### src/rtl/cmp_seq_pkg.sv
// ============================================================================
// Module  : cmp_seq_pkg
// Brief   : Shared types and default timing for the comparator sequencer.
// Revision: 1.0 - initial release
// ============================================================================
`default_nettype none

package cmp_seq_pkg;

  typedef enum logic [2:0] {
    IDLE      = 3'd0,
    PRECHARGE = 3'd1,
    NOVL1     = 3'd2,
    PH1       = 3'd3,
    NOVL2     = 3'd4,
    PH2       = 3'd5,
    DONE      = 3'd6
  } state_t;

  localparam int DEF_CNT_W         = 6;
  localparam int DEF_ACC_W         = 8;
  localparam int DEF_PRECHARGE_CYC = 7;
  localparam int DEF_PHASE_CYC     = 4;
  localparam int DEF_SAMPLE_OFS    = 1;
  localparam int DEF_NOVL_CYC      = 1;

  // Cycles from the accepting edge until the last run cycle; done follows.
  function automatic int unsigned run_cycles(input int unsigned n,
                                             input int unsigned pre,
                                             input int unsigned ph,
                                             input int unsigned novl);
    return pre + n * 2 * (novl + ph);
  endfunction

endpackage

`default_nettype wire

### src/rtl/cmp_phase_timer.sv
// ============================================================================
// Module  : cmp_phase_timer
// Brief   : Loadable down-counter with expire flag and elapsed-cycle index.
// Revision: 1.0 - initial release
// ============================================================================
`default_nettype none

module cmp_phase_timer #(
  parameter int CNT_W = 6
) (
  input  logic             clk,
  input  logic             rst_n,
  input  logic             load_i,
  input  logic [CNT_W-1:0] load_val_i,
  output logic             expire_o,
  output logic [CNT_W-1:0] idx_o
);

  logic [CNT_W-1:0] cnt_q;
  logic [CNT_W-1:0] idx_q;

  always_ff @(posedge clk or negedge rst_n) begin
    if (!rst_n) begin
      cnt_q <= '0;
      idx_q <= '0;
    end else if (load_i) begin
      cnt_q <= load_val_i;
      idx_q <= '0;
    end else if (cnt_q != '0) begin
      cnt_q <= cnt_q - CNT_W'(1);
      idx_q <= idx_q + CNT_W'(1);
    end
  end

  assign expire_o = (cnt_q == '0);
  assign idx_o    = idx_q;

endmodule

`default_nettype wire

### src/rtl/cmp_seq_ctrl.sv
// ============================================================================
// Module  : cmp_seq_ctrl
// Brief   : Precharge + N two-phase compare decisions, counts high results.
//           Optional input chopping enabled by macro CMP_SEQ_CHOP_EN.
// Revision: 1.0 - initial release
// ============================================================================
`default_nettype none

module cmp_seq_ctrl
  import cmp_seq_pkg::*;
#(
  parameter int CNT_W         = DEF_CNT_W,
  parameter int ACC_W         = DEF_ACC_W,
  parameter int PRECHARGE_CYC = DEF_PRECHARGE_CYC,
  parameter int PHASE_CYC     = DEF_PHASE_CYC,
  parameter int SAMPLE_OFS    = DEF_SAMPLE_OFS,
  parameter int NOVL_CYC      = DEF_NOVL_CYC
) (
  input  logic             clk,
  input  logic             rst_n,
  input  logic             start_i,
  input  logic             abort_i,
  input  logic [ACC_W-1:0] n_conv_i,
  input  logic             cmp_out_i,
  output logic             busy_o,
  output logic             done_o,
  output logic [ACC_W-1:0] ones_cnt_o,
  output logic             zero_o,
  output logic             cmp_p1_o,
  output logic             cmp_p2_o,
  output logic             sample_o,
  output logic             chop_o
);

  localparam logic [CNT_W-1:0] LD_PRE  = CNT_W'(PRECHARGE_CYC - 1);
  localparam logic [CNT_W-1:0] LD_PH   = CNT_W'(PHASE_CYC - 1);
  localparam logic [CNT_W-1:0] LD_NOVL = CNT_W'((NOVL_CYC > 0) ? NOVL_CYC - 1 : 0);
  localparam logic [CNT_W-1:0] SMP_IDX = CNT_W'(SAMPLE_OFS);

  state_t           state_q, state_d;
  logic [ACC_W-1:0] rem_q;
  logic [ACC_W-1:0] ones_q;
  logic             busy_q, done_q, zero_q, p1_q, p2_q, sample_q;

  logic             tmr_load, tmr_exp;
  logic [CNT_W-1:0] tmr_val, tmr_idx, idx_d;
  logic             start_ok;
  logic             chop_w;

  assign start_ok = (state_q == IDLE) && start_i && !abort_i;

  always_comb begin
    state_d = state_q;
    unique case (state_q)
      IDLE:      if (start_ok) state_d = (n_conv_i == '0) ? DONE : PRECHARGE;
      PRECHARGE: if (tmr_exp) state_d = (NOVL_CYC > 0) ? NOVL1 : PH1;
      NOVL1:     if (tmr_exp) state_d = PH1;
      PH1:       if (tmr_exp) state_d = (NOVL_CYC > 0) ? NOVL2 : PH2;
      NOVL2:     if (tmr_exp) state_d = PH2;
      PH2: begin
        if (tmr_exp) begin
          if (rem_q == ACC_W'(1)) state_d = DONE;
          else                    state_d = (NOVL_CYC > 0) ? NOVL1 : PH1;
        end
      end
      DONE:      state_d = IDLE;
      default:   state_d = IDLE;
    endcase
    if (abort_i && (state_q != IDLE)) state_d = IDLE;
  end

  // Every state change reloads the timer with that state's length minus one.
  always_comb begin
    tmr_val = '0;
    case (state_d)
      PRECHARGE:    tmr_val = LD_PRE;
      NOVL1, NOVL2: tmr_val = LD_NOVL;
      PH1, PH2:     tmr_val = LD_PH;
      default:      tmr_val = '0;
    endcase
  end

  assign tmr_load = (state_d != state_q);
  assign idx_d    = tmr_load ? '0 : tmr_idx + CNT_W'(1);

  cmp_phase_timer #(
    .CNT_W (CNT_W)
  ) u_timer (
    .clk        (clk),
    .rst_n      (rst_n),
    .load_i     (tmr_load),
    .load_val_i (tmr_val),
    .expire_o   (tmr_exp),
    .idx_o      (tmr_idx)
  );

  // Outputs are decoded from the next state so they align with state_q.
  always_ff @(posedge clk or negedge rst_n) begin
    if (!rst_n) begin
      state_q  <= IDLE;
      busy_q   <= 1'b0;
      done_q   <= 1'b0;
      zero_q   <= 1'b0;
      p1_q     <= 1'b0;
      p2_q     <= 1'b1;
      sample_q <= 1'b0;
      rem_q    <= '0;
      ones_q   <= '0;
    end else begin
      state_q  <= state_d;
      busy_q   <= (state_d != IDLE);
      done_q   <= (state_d == DONE);
      zero_q   <= (state_d == PRECHARGE);
      p1_q     <= (state_d == PH1);
      p2_q     <= (state_d == IDLE) || (state_d == PRECHARGE) ||
                  (state_d == PH2)  || (state_d == DONE);
      sample_q <= (state_d == PH1) && (idx_d == SMP_IDX);

      if (start_ok)
        rem_q <= n_conv_i;
      else if ((state_q == PH2) && tmr_exp && !abort_i)
        rem_q <= rem_q - ACC_W'(1);

      if (start_ok)
        ones_q <= '0;
      else if (sample_q && (cmp_out_i ^ chop_w))
        ones_q <= ones_q + ACC_W'(1);
    end
  end

`ifdef CMP_SEQ_CHOP_EN
  logic chop_q;
  logic next_dec;

  assign next_dec = (state_q == PH2) && ((state_d == NOVL1) || (state_d == PH1));

  always_ff @(posedge clk or negedge rst_n) begin
    if (!rst_n)                chop_q <= 1'b0;
    else if (state_d == IDLE)  chop_q <= 1'b0;
    else if (next_dec)         chop_q <= ~chop_q;
  end

  assign chop_w = chop_q;
`else
  assign chop_w = 1'b0;
`endif

  assign busy_o     = busy_q;
  assign done_o     = done_q;
  assign ones_cnt_o = ones_q;
  assign zero_o     = zero_q;
  assign cmp_p1_o   = p1_q;
  assign cmp_p2_o   = p2_q;
  assign sample_o   = sample_q;
  assign chop_o     = chop_w;

endmodule

`default_nettype wire
### config.mk
export PLATFORM = ihp-sg13g2
export DESIGN_NAME = cmp_seq_ctrl
export DESIGN_NICKNAME = d
export VERILOG_FILES = /design/src/rtl/cmp_seq_pkg.sv /design/src/rtl/cmp_phase_timer.sv /design/src/rtl/cmp_seq_ctrl.sv
export SDC_FILE = /design/constraint.sdc
export NUM_CORES = 1
export LEC_CHECK = 0
export BUFFER_PORTS_ARGS = -buffer_cell sg13g2_buf_2
export CORE_MARGIN = 18
export CORE_UTILIZATION = 35
export DETAILED_ROUTE_END_ITERATION = 10
export PLACE_DENSITY = 0.5
export SETUP_SLACK_MARGIN = 0.02
export SYNTH_ARGS = -nofsm -noshare
export SYNTH_HDL_FRONTEND = slang
export SYNTH_SLANG_ARGS = --single-unit
### constraint.sdc
create_clock -name clk -period 3.55 [get_ports clk]
set_input_delay 0.355 -clock clk [delete_from_list [all_inputs] [get_ports clk]]
set_output_delay 0.355 -clock clk [all_outputs]
set_load 0.005 [all_outputs]
==> flow_metrics.py, run 1 <==
metrics = {
    "run_status": {
        "status": "finished clean",
    },
    "clocking": {
        "cts_buffer_depth": 2,
        "worstSkewPairLatency_ns": 0.23,
        "cts-root-buf": "buf_4",
        "cts_tree": "done",
        "hold_buffers": 0,
        "clkTransAtPathRegs_ns": 0.04,
        "cts-htree-levels": 3,
        "cts_resized": 0,
        "cts_inserted_buffers": 9,
        "clock-sinks": 37,
        "cts_post_setup_buffers_inserted": 0,
    },
    "power_and_ir_drop": {
        "power.internal_mw": 0.9601,
        "ir_drop_mv": 2.637,
        "total_power_mw": 1.309,
        "power.switching_mw": 0.3490,
        "p_clk_share_pct": 15.0,
        "seqPwrFrac_pct": 59.1,
        "p_leak_nw": 386.1,
        "sw_frac_of_total_pct": 26.65,
        "power_frac_comb_pct": 25.9,
        "power.density_nw_per_um2": 329.8,
    },
    "detailed_routing": {
        "vias": 1550,
        "drtIter0Drc": 129,
        "wl_microns": 6220,
        "ant_nets": 0,
        "route.metal3.wl_microns": 2812,
        "wl_per_cell_microns": 24.11,
        "drt_first_pass_iters": 4,
        "metal4_wirelength_microns": 142,
        "metal2_length_microns": 3265,
        "post-route-drc-count": 0,
        "vias_per_cell": 6.008,
    },
    "yosys": {
        "netlist_instances": 215,
        "synthesis.nets": 228,
        "yosysUniqueCellTypes": 36,
        "synth-warning-count": 1,
        "synth-seq-cells": 37,
        "synth.avg_cell_area_sq_um": 16.63,
        "ys_seq_area_share_pct": 50.69,
        "synth_top_area_share_pct": 50.69,
        "synth_area_sq_um": 3576,
        "ys.flop_type": "dfrbpq_1",
        "synth_area_leaders": "dfrbpq_1 (51%), nor2_1 (7.3%), xor2_1 (4.1%)",
        "synth_top_area_cell": "dfrbpq_1",
    },
    "sta": {
        "hold_viol": 0,
        "tns_ns": 0,
        "fin_crit_ns": 1.598,
        "setup_viol": 0,
        "holdWs_ns": 0.3002,
        "drv_fanout": 0,
        "tightest_slew_ns": 0.3340,
        "timing.slew.headroom_pct": 86.68,
        "slew_viol_final": 0,
        "rsz0062_at_grt": "no",
        "max_freq_mhz": 625.7,
        "finalCritPeriodShare_pct": 45.02,
        "clock_skew_ns": 0.007090,
    },
    "grt": {
        "grt_max_degree": 9,
        "grt_usage_pct": 4.899,
        "grt_pass1_vias": 1603,
        "grt_first_pass_wirelength_microns": 10250,
        "antenna_found_initial": 0,
        "grt-ovfl-total": 0,
    },
    "floorplanning": {
        "tap_cells": 0,
        "core_sq_um": 9907,
        "start_util_pct": 36.10,
        "die_y_microns": 137.1,
        "dieArea_sq_um": 18790,
        "ios": 28,
        "rows": 26,
        "die_w_microns": 137.1,
    },
    "placement": {
        "placed_area_sq_um": 3823,
        "dpl.hpwl_microns": 4798,
        "numPortBuffers": 26,
        "globalplace.congestion": 0.4838,
    },
    "cells_and_area": {
        "n_antenna_cell": 0,
        "fin_area_sq_um": 3970,
        "final_nets": 270,
        "area_growth_syn_to_layout_pct": 11.01,
        "fillers": 626,
        "drive_gt1_share_pct": 17.05,
        "fin_util_pct": 40.07,
    },
    "run": {
        "cap_violations": 0,
    },
    "critical_path": {
        "arrival_ns": 1.71,
        "reg2regPathDepth": 7,
        "required_ns": 3.66,
        "cp-start-kind": "flop",
        "crit_path_cell_trace": "nor4_2 -> nand2_2 -> o21ai_1 -> a22oi_1 -> nand2_1 -> buf_1 -> nor2_1",
        "critPathTopFamily": "simple AND/OR/NAND/NOR gates",
        "end_kind": "flop",
        "cp_num_buf_inv": 1,
        "cp.depth": 7,
        "critPathSlowestCell": "nor4_2",
        "crit_type": "reg -> reg",
        "critPathMaxFanout": 7,
        "slowest_delay_ns": 0.33,
    },
    "hold_path": {
        "holdCritPathClass": "reg -> reg",
        "worstHoldPathCells": 2,
    },
}
[placed cells by master (no fill, tap or decap)]
master,Yosys,layout
a21oi_1,11,11
nor2_2,1,1
buf_4,1,9
a221oi_1,5,5
and2_1,6,6
buf_2,1,26
nand3b_1,2,2
o21ai_1,14,14
nor4_1,2,2
or3_1,1,1
nor4_2,3,3
or2_1,1,1
dfrbpq_1,37,37
nor3_2,1,1
nand2_2,2,2
nor3_1,4,4
a22oi_1,5,5
or4_1,2,2
inv_1,12,15
nand2_1,14,14
buf_1,4,12
nand3_1,7,7
nand2b_1,2,2
xnor2_1,8,8
tielo,1,1
a21o_1,1,1
nor2b_2,1,1
nor2b_1,6,6
nor2_1,36,36
or2_2,1,1
and3_1,1,1
nand4_1,6,6
mux2_1,3,3
xor2_1,10,10
and4_1,2,2
[path summary, 6_finish.rpt]
check / start / endpoint / slack, ns
setup / recovery: u_timer.cnt_q[0] / u_timer.idx_o[5] / 1.95
hold / removal: rem_q[7] / rem_q[7] / 0.30
setup reg to reg: u_timer.cnt_q[0] / u_timer.idx_o[5] / 1.95
hold reg to reg: rem_q[7] / rem_q[7] / 0.30
max in group asynchronous: rst_n / rem_q[5] / 2.71
min in group asynchronous: rst_n / u_timer.idx_o[4] / 0.31
[metrics by stage]
step / std cells / setup slack [ns]
global placement: 246 / 1.837
finish: 258 / 1.952
detailed placement: 246 / 1.821
floorplan: 215 / 2.219
global route: 258 / 1.717
CTS: 258 / 1.931
[sequential cells by signal, summed over array words and instances, names as in the netlist]
register       flops
u_timer.cnt_q      6
u_timer.idx_o      6
cmp_p2_o           1
sample_o           1
ones_cnt_o         8
cmp_p1_o           1
state_q            3
rem_q              8
done_o             1
busy_o             1
zero_o             1
[synth_stat cells, types with 3 or more instances]
master and count:
nand2_1 14, dfrbpq_1 37, a221oi_1 5, and2_1 6, nor2b_1 6, nand4_1 6
inv_1 12, nor3_1 4, nor4_2 3, o21ai_1 14, mux2_1 3, a21oi_1 11
buf_1 4, nor2_1 36, xor2_1 10, a22oi_1 5, xnor2_1 8, nand3_1 7
[per-layer routing]
layer	GRT usage, %	share of wire (%)
Metal4	0.2211	2.3
Metal2	12.46	52
Metal3	7.568	45
Metal5	0	0
[cell type report]
cell class	instances	area [sq um]	share of cell area [%]
clock buffer	9	130.6	3.291
clock inverter	3	16.33	0.4113
inverter	12	65.32	1.645
multi-input combinational	158	1615	40.68
sequential	37	1813	45.66
tie	1	7.258	0.1828
timing repair buffer	38	323.0	8.135
[power by group through the flow]
stage	sequential, mW	combinational [mW]	clock (mW)
floorplan	0.765	0.264	0
finish	0.774	0.339	0.196
CTS	0.774	0.344	0.204
global placement	0.781	0.345	0
detailed placement	0.781	0.343	0
global route	0.785	0.386	0.224
[cells by family (layout without fill, tap and decap cells)]
kind of cell	Yosys count	count (layout)	share of synthesized area, %
compound gates	36	36	10.24
xor+xnor	18	18	7.306
buf+inv	19	62	3.958
flops	37	37	50.69
mux	3	3	1.522
other cells	1	1	0.2030
simple gates	101	101	26.08
[worst register-to-register path, stage by stage, from the launching register on]
cell      delay (ns)
dfrbpq_1        0.24
nor4_2          0.33
nand2_2         0.23
o21ai_1         0.15
a22oi_1         0.20
nand2_1         0.10
buf_1           0.16
nor2_1          0.06
Note: power is estimated with default switching activity, not from simulation.
==> run 2: changes to the inputs <==
--- a/config.mk
+++ b/config.mk
@@ -5,6 +5,7 @@
 export SDC_FILE = /design/constraint.sdc
 export NUM_CORES = 1
 export LEC_CHECK = 0
+export ABC_AREA = 1
 export BUFFER_PORTS_ARGS = -buffer_cell sg13g2_buf_2
 export CORE_MARGIN = 18
 export CORE_UTILIZATION = 35
==> constraint.sdc (replaced) <==
create_clock -name clk -period 1.5 [get_ports clk]
set_input_delay 0.15 -clock clk [delete_from_list [all_inputs] [get_ports clk]]
set_output_delay 0.15 -clock clk [all_outputs]
set_load 0.005 [all_outputs]
==> run 2 against run 1 <==
Effect of this change: global-route usage down 0.084 points; final area up 7.5%; setup slack worse by 1.9 ns; cell count up 23%; power rose to 2.7 times the previous value; sequential share of layout area down 3.1 points; register-to-register slack worse by 1.9 ns; clock-buffer cell count unchanged; synthesized cell count up 14%; via count up 9.9%; largest power group unchanged.
==> flow_metrics.py, run 2 <==
metrics = {
    "grt": {
        "grt_pass1_vias": 1775,
        "antenna_found_initial": 0,
        "grt_usage_pct": 4.815,
        "grt_first_pass_wirelength_microns": 10180,
        "grt-ovfl-total": 0,
        "grt_max_degree": 9,
    },
    "sta": {
        "hold_viol": 0,
        "tightest_slew_ns": 0.2326,
        "timing.slew.headroom_pct": 90.72,
        "fin_crit_ns": 1.421,
        "finalCritPeriodShare_pct": 94.71,
        "max_freq_mhz": 703.9,
        "setup_viol": 0,
        "drv_fanout": 0,
        "slew_viol_final": 0,
        "clock_skew_ns": 0.007555,
        "holdWs_ns": 0.1143,
        "rsz0062_at_grt": "yes",
    },
    "detailed_routing": {
        "wl_microns": 6312,
        "vias_per_cell": 5.375,
        "ant_nets": 0,
        "drt_first_pass_iters": 4,
        "vias": 1704,
        "wl_per_cell_microns": 19.91,
        "post-route-drc-count": 0,
        "drtIter0Drc": 97,
    },
    "cells_and_area": {
        "final_nets": 329,
        "layout_commonest_cell": "inv_1",
        "instances_no_fill": 317,
        "n_antenna_cell": 0,
        "area_growth_syn_to_layout_pct": 19.39,
        "fillers": 630,
        "fin_util_pct": 43.08,
        "fin_area_sq_um": 4267,
        "drive_gt1_share_pct": 21.77,
        "final_cell_mix": "inv_1 (43), nor2_1 (38), dfrbpq_1 (35)",
    },
    "yosys": {
        "synth-xor-area-share_pct": 4.061,
        "synth-warning-count": 1,
        "yosysUniqueCellTypes": 25,
        "synthesis.nets": 258,
        "synth.avg_cell_area_sq_um": 14.59,
        "synth_top_area_share_pct": 50.71,
        "ys.flop_type": "dfrbpq_1",
        "synth_compound_area_share_pct": 8.727,
        "netlist_instances": 245,
        "ys_seq_area_share_pct": 50.71,
        "synth_mux_area_share_pct": 0,
        "synth_top_area_cell": "dfrbpq_1",
        "synthTopCellsByCount": "inv_1 (40), nor2_1 (40), dfrbpq_1 (37), nand2_1 (22), nand3_1 (16)",
        "synth_area_leaders": "dfrbpq_1 (51%), nor2_1 (8.1%), inv_1 (6.1%)",
        "synth-seq-cells": 37,
        "synth_comb_area_leader": "simple AND/OR/NAND/NOR gates",
        "synth_simple_gate_area_share_pct": 28.88,
        "synth_area_sq_um": 3574,
    },
    "placement": {
        "numPortBuffers": 26,
        "placed_area_sq_um": 3963,
        "globalplace.congestion": 0.4735,
        "dpl.hpwl_microns": 4770,
        "place_inst": 292,
    },
    "clocking": {
        "hold_buffers": 0,
        "cts-htree-levels": 3,
        "cts_tree": "done",
        "clock-sinks": 37,
        "worstSkewPairLatency_ns": 0.23,
        "cts-root-buf": "buf_4",
        "clkTransAtPathRegs_ns": 0.04,
        "cts_buffer_depth": 2,
        "cts_inserted_buffers": 9,
    },
    "floorplanning": {
        "ios": 28,
        "dieArea_sq_um": 18780,
        "start_util_pct": 36.08,
        "die_w_microns": 137.1,
        "core_sq_um": 9907,
        "tap_cells": 0,
        "rows": 26,
        "die_y_microns": 137.1,
    },
    "run_status": {
        "status": "finished clean",
    },
    "critical_path": {
        "cp_common_cell": "nand2_2",
        "crit_type": "reg -> reg",
        "required_ns": 1.61,
        "arrival_ns": 1.53,
        "slowest_delay_ns": 0.21,
        "cp_num_buf_inv": 2,
        "critPathMaxFanout": 5,
        "crit_path_cell_trace": "nor2_2 -> nand3_1 -> nor2b_2 -> nand3_1 -> nand2_2 -> nand2_2 -> nand2_2 -> nand2_2 -> nand2_2 -> nand3_1 -> nor2_2 -> inv_4 -> buf_4 -> nor2_1",
        "end_kind": "flop",
        "critPathSlowestCell": "dfrbpq_2",
        "critPathTopFamily": "simple AND/OR/NAND/NOR gates",
        "cp-start-kind": "flop",
    },
    "power_and_ir_drop": {
        "total_power_mw": 3.499,
        "p_leak_nw": 368.5,
        "ir_drop_mv": 4.575,
        "power.density_nw_per_um2": 819.9,
    },
    "run": {
        "cap_violations": 0,
    },
    "hold_path": {
        "holdCritPathClass": "in -> reg",
    },
}
## run 2: changes by cell type in the layout (fill, tap and decap cells not counted), moves of 4 or more
cell,before,now
nor2_2,1,7
nand2_1,14,18
nand2_2,2,13
buf_1,12,32
nand4_1,6,2
and2_1,6,1
nor3_1,4,14
inv_1,15,43
xor2_1,10,2
nand3_1,7,16
## run 2: kinds of logic after synthesis
logic type	after synthesis
other cells	1
buf+inv	45
simple gates	120
flops	37
compound gates	32
xor+xnor	10
## run 2: final timing paths
check | end | depth (start not counted) | start | slack, ns
worst min register to register | ones_cnt_o[7] | 2 | ones_cnt_o[7] | 0.31
min in group asynchronous | u_timer.cnt_q[1] | 1 | rst_n | 0.16
worst max register to register | sample_o | 14 | u_timer.cnt_q[0] | 0.08
worst min-delay path | rem_q[4] | 3 | n_conv_i[4] | 0.11
max in group asynchronous | ones_cnt_o[5] | 3 | rst_n | 0.92
worst max-delay path | sample_o | 14 | u_timer.cnt_q[0] | 0.08
## run 2: report_power, final
group	switching (mW)	total [mW]	internal, mW
clock	0.234	0.460	0.226
combinational	0.689	1.23	0.543
sequential	0.103	1.81	1.70
## run 2: layout make-up
| class | count | area [sq um] | area share (%) |
|---|---|---|---|
| sequential | 37 | 1816 | 42.56 |
| multi-input combinational | 162 | 1522 | 35.67 |
| timing repair buffer | 62 | 524.4 | 12.29 |
| inverter | 43 | 250.4 | 5.867 |
| clock buffer | 9 | 130.6 | 3.061 |
| clock inverter | 3 | 16.33 | 0.3827 |
| tie | 1 | 7.258 | 0.1701 |
## run 2: repair_timing
| action | in CTS | in global routing |
|---|---|---|
| setup buffers | 3 | 10 |
| endpoints found under the setup margin | 3 | 16 |
| gates resized for setup | 1 | 13 |
| pin swaps | 2 | 6 |
## run 2: stage by stage
| step | setup WS, ns | TNS, ns |
|---|---|---|
| after floorplan | 0.1798 | 0 |
| after global placement | 0.05741 | 0 |
| after detailed placement | 0.01180 | 0 |
| after CTS | 0.02187 | 0 |
| after global routing | -0.03229 | -0.1746 |
| final | 0.07937 | 0 |
## run 2: routing by layer
layer | track usage (%) | routed length (microns) | vias up
Metal1 | - | - | 953
Metal2 | 11.77 | 3461 | 738
Metal3 | 7.954 | 2816 | 13
Metal4 | 0 | 34 | 0
Metal5 | 0 | 0 | -
## run 2: worst min-delay path: stages
cell	delay [ns]
buf_2	0.06
inv_1	0.04
a221oi_1	0.06
==> run 3: changes to the inputs <==
--- a/config.mk
+++ b/config.mk
@@ -5,11 +5,11 @@
 export SDC_FILE = /design/constraint.sdc
 export NUM_CORES = 1
 export LEC_CHECK = 0
-export ABC_AREA = 1
 export BUFFER_PORTS_ARGS = -buffer_cell sg13g2_buf_2
 export CORE_MARGIN = 18
 export CORE_UTILIZATION = 35
 export DETAILED_ROUTE_END_ITERATION = 10
+export GPL_ROUTABILITY_DRIVEN = 1
 export PLACE_DENSITY = 0.5
 export SETUP_SLACK_MARGIN = 0.02
 export SYNTH_ARGS = -nofsm -noshare
==> constraint.sdc (replaced) <==
create_clock -name clk -period 1.8 [get_ports clk]
set_input_delay 0.18 -clock clk [delete_from_list [all_inputs] [get_ports clk]]
set_output_delay 0.18 -clock clk [all_outputs]
set_load 0.005 [all_outputs]
==> run 3 against run 2 <==
Effect of this change: non-clock buffer count decreased by 22; sequential power decreased by 15%; highest routed layer is now Metal5; final area decreased by 6.6%.
==> flow_metrics.py, run 3 (synthesis results as in run 1) <==
metrics = {
    "clocking": {
        "cts-htree-levels": 3,
        "clock-sinks": 37,
        "hold_buffers": 0,
        "cts_resized": 0,
        "cts_tree": "done",
        "worstSkewPairLatency_ns": 0.23,
        "cts_post_setup_buffers_inserted": 0,
        "cts_inserted_buffers": 9,
        "cts-root-buf": "buf_4",
        "clkTransAtPathRegs_ns": 0.04,
        "cts_buffer_depth": 2,
    },
    "floorplanning": {
        "ios": 28,
        "dieArea_sq_um": 18790,
        "die_y_microns": 137.1,
        "tap_cells": 0,
        "die_w_microns": 137.1,
        "start_util_pct": 36.10,
        "core_sq_um": 9907,
        "rows": 26,
    },
    "sta": {
        "clock_skew_ns": 0.005967,
        "slew_viol_final": 0,
        "max_freq_mhz": 688.0,
        "setup_viol": 0,
        "hold_viol": 0,
        "tns_ns": 0,
        "drv_fanout": 0,
        "rsz0062_at_grt": "no",
        "timing.slew.headroom_pct": 87.94,
        "finalCritPeriodShare_pct": 80.74,
        "tightest_slew_ns": 0.3025,
        "fin_crit_ns": 1.453,
        "holdWs_ns": 0.1281,
    },
    "power_and_ir_drop": {
        "p_clk_share_pct": 14.9,
        "power.density_nw_per_um2": 651.8,
        "ir_drop_mv": 3.686,
        "seqPwrFrac_pct": 59.1,
        "p_leak_nw": 382.4,
        "power_frac_comb_pct": 26.0,
        "power.switching_mw": 0.6996,
        "power.internal_mw": 1.897,
        "sw_frac_of_total_pct": 26.94,
    },
    "detailed_routing": {
        "vias_per_cell": 6.188,
        "wl_per_cell_microns": 24.51,
        "ant_nets": 0,
        "drt_first_pass_iters": 4,
        "drtIter0Drc": 138,
        "vias": 1609,
        "post-route-drc-count": 0,
        "wl_microns": 6372,
    },
    "placement": {
        "globalplace.congestion": 0.4851,
        "dpl.hpwl_microns": 4896,
        "numPortBuffers": 26,
    },
    "critical_path": {
        "cp-start-kind": "flop",
        "crit_path_cell_trace": "or4_1 -> nor4_2 -> nand3_1 -> or4_1 -> xor2_1 -> o21ai_1",
        "required_ns": 1.90,
        "critPathSlowestCell": "or4_1",
        "end_kind": "flop",
        "critPathMaxFanout": 6,
        "cp_common_cell": "or4_1",
        "arrival_ns": 1.55,
        "crit_type": "reg -> reg",
        "slowest_delay_ns": 0.26,
    },
    "cells_and_area": {
        "layout_commonest_cell": "dfrbpq_1",
        "fin_util_pct": 40.22,
        "n_antenna_cell": 0,
        "final_cell_mix": "dfrbpq_1 (37), nor2_1 (36), buf_2 (26)",
        "final_nets": 272,
        "regArea_sq_um": 1813,
        "multi_input_area_sq_um": 1615,
        "drive_gt1_share_pct": 16.92,
        "area_growth_syn_to_layout_pct": 11.42,
        "fillers": 634,
    },
    "hold_path": {
        "holdCritPathClass": "in -> reg",
    },
    "run_status": {
        "status": "finished clean",
    },
    "grt": {
        "grt_pass1_vias": 1665,
        "grt_usage_pct": 4.989,
        "grt_first_pass_wirelength_microns": 10460,
        "grt_max_degree": 9,
        "antenna_found_initial": 0,
        "grt-ovfl-total": 0,
    },
    "run": {
        "cap_violations": 0,
    },
}
==> run 3: worst max-delay path: cells and delay by family, from the launching register on <==
| kind | cells | cell delay (ns) |
|---|---|---|
| and+or+nand+nor | 4 | 0.90 |
| xor gates and xnor gates | 1 | 0.11 |
| AOI/OAI and AO/OA | 1 | 0.08 |
| DFF | 1 | 0.23 |
==> run 3: worst paths after layout <==
path	startpoint	cells past startpoint	to	slack, ns
setup / recovery	u_timer.cnt_q[0]	6	rem_q[4]	0.35
hold / removal	n_conv_i[4]	3	rem_q[4]	0.13
setup reg to reg	u_timer.cnt_q[0]	6	rem_q[4]	0.35
hold reg to reg	rem_q[7]	2	rem_q[7]	0.30
max in group asynchronous	rst_n	3	ones_cnt_o[4]	1.15
min in group asynchronous	rst_n	1	u_timer.cnt_q[0]	0.19
==> run 3: through the flow <==
stage	cells	worst slack [ns]	power (mW)	cell area (sq um)
2_1_floorplan	215	0.5533	2.029	3576
3_3_place_gp	248	0.3370	2.238	3837
3_5_place_dp	248	0.3576	2.218	3837
4_1_cts	260	0.3305	2.611	3984
5_1_grt	260	0.1779	2.746	3984
6_report	260	0.3466	2.597	3984
==> run 3: cell type report <==
type	count	area share (%)
flip-flops and latches	37	45.49
multi-input cells	158	40.53
repair buffers	40	8.470
clock buffers	9	3.279
inverters	12	1.639
clock inverters	3	0.4098
tie cells	1	0.1821
==> run 3: power groups by stage <==
stage | clock network [mW] | logic [mW] | registers [mW]
2_1_floorplan | 0 | 0.520 | 1.51
5_1_grt | 0.429 | 0.762 | 1.56
3_5_place_dp | 0 | 0.673 | 1.55
6_report | 0.386 | 0.676 | 1.54
3_3_place_gp | 0 | 0.692 | 1.55
4_1_cts | 0.400 | 0.679 | 1.53
==> run 3: routing by layer <==
layer   global-route usage, %  wire (microns)  share of wire, %
Metal2                  13.00            3402                53
Metal3                  7.641            2863                45
Metal4                      0              96               1.5
Metal5                      0              10              0.16
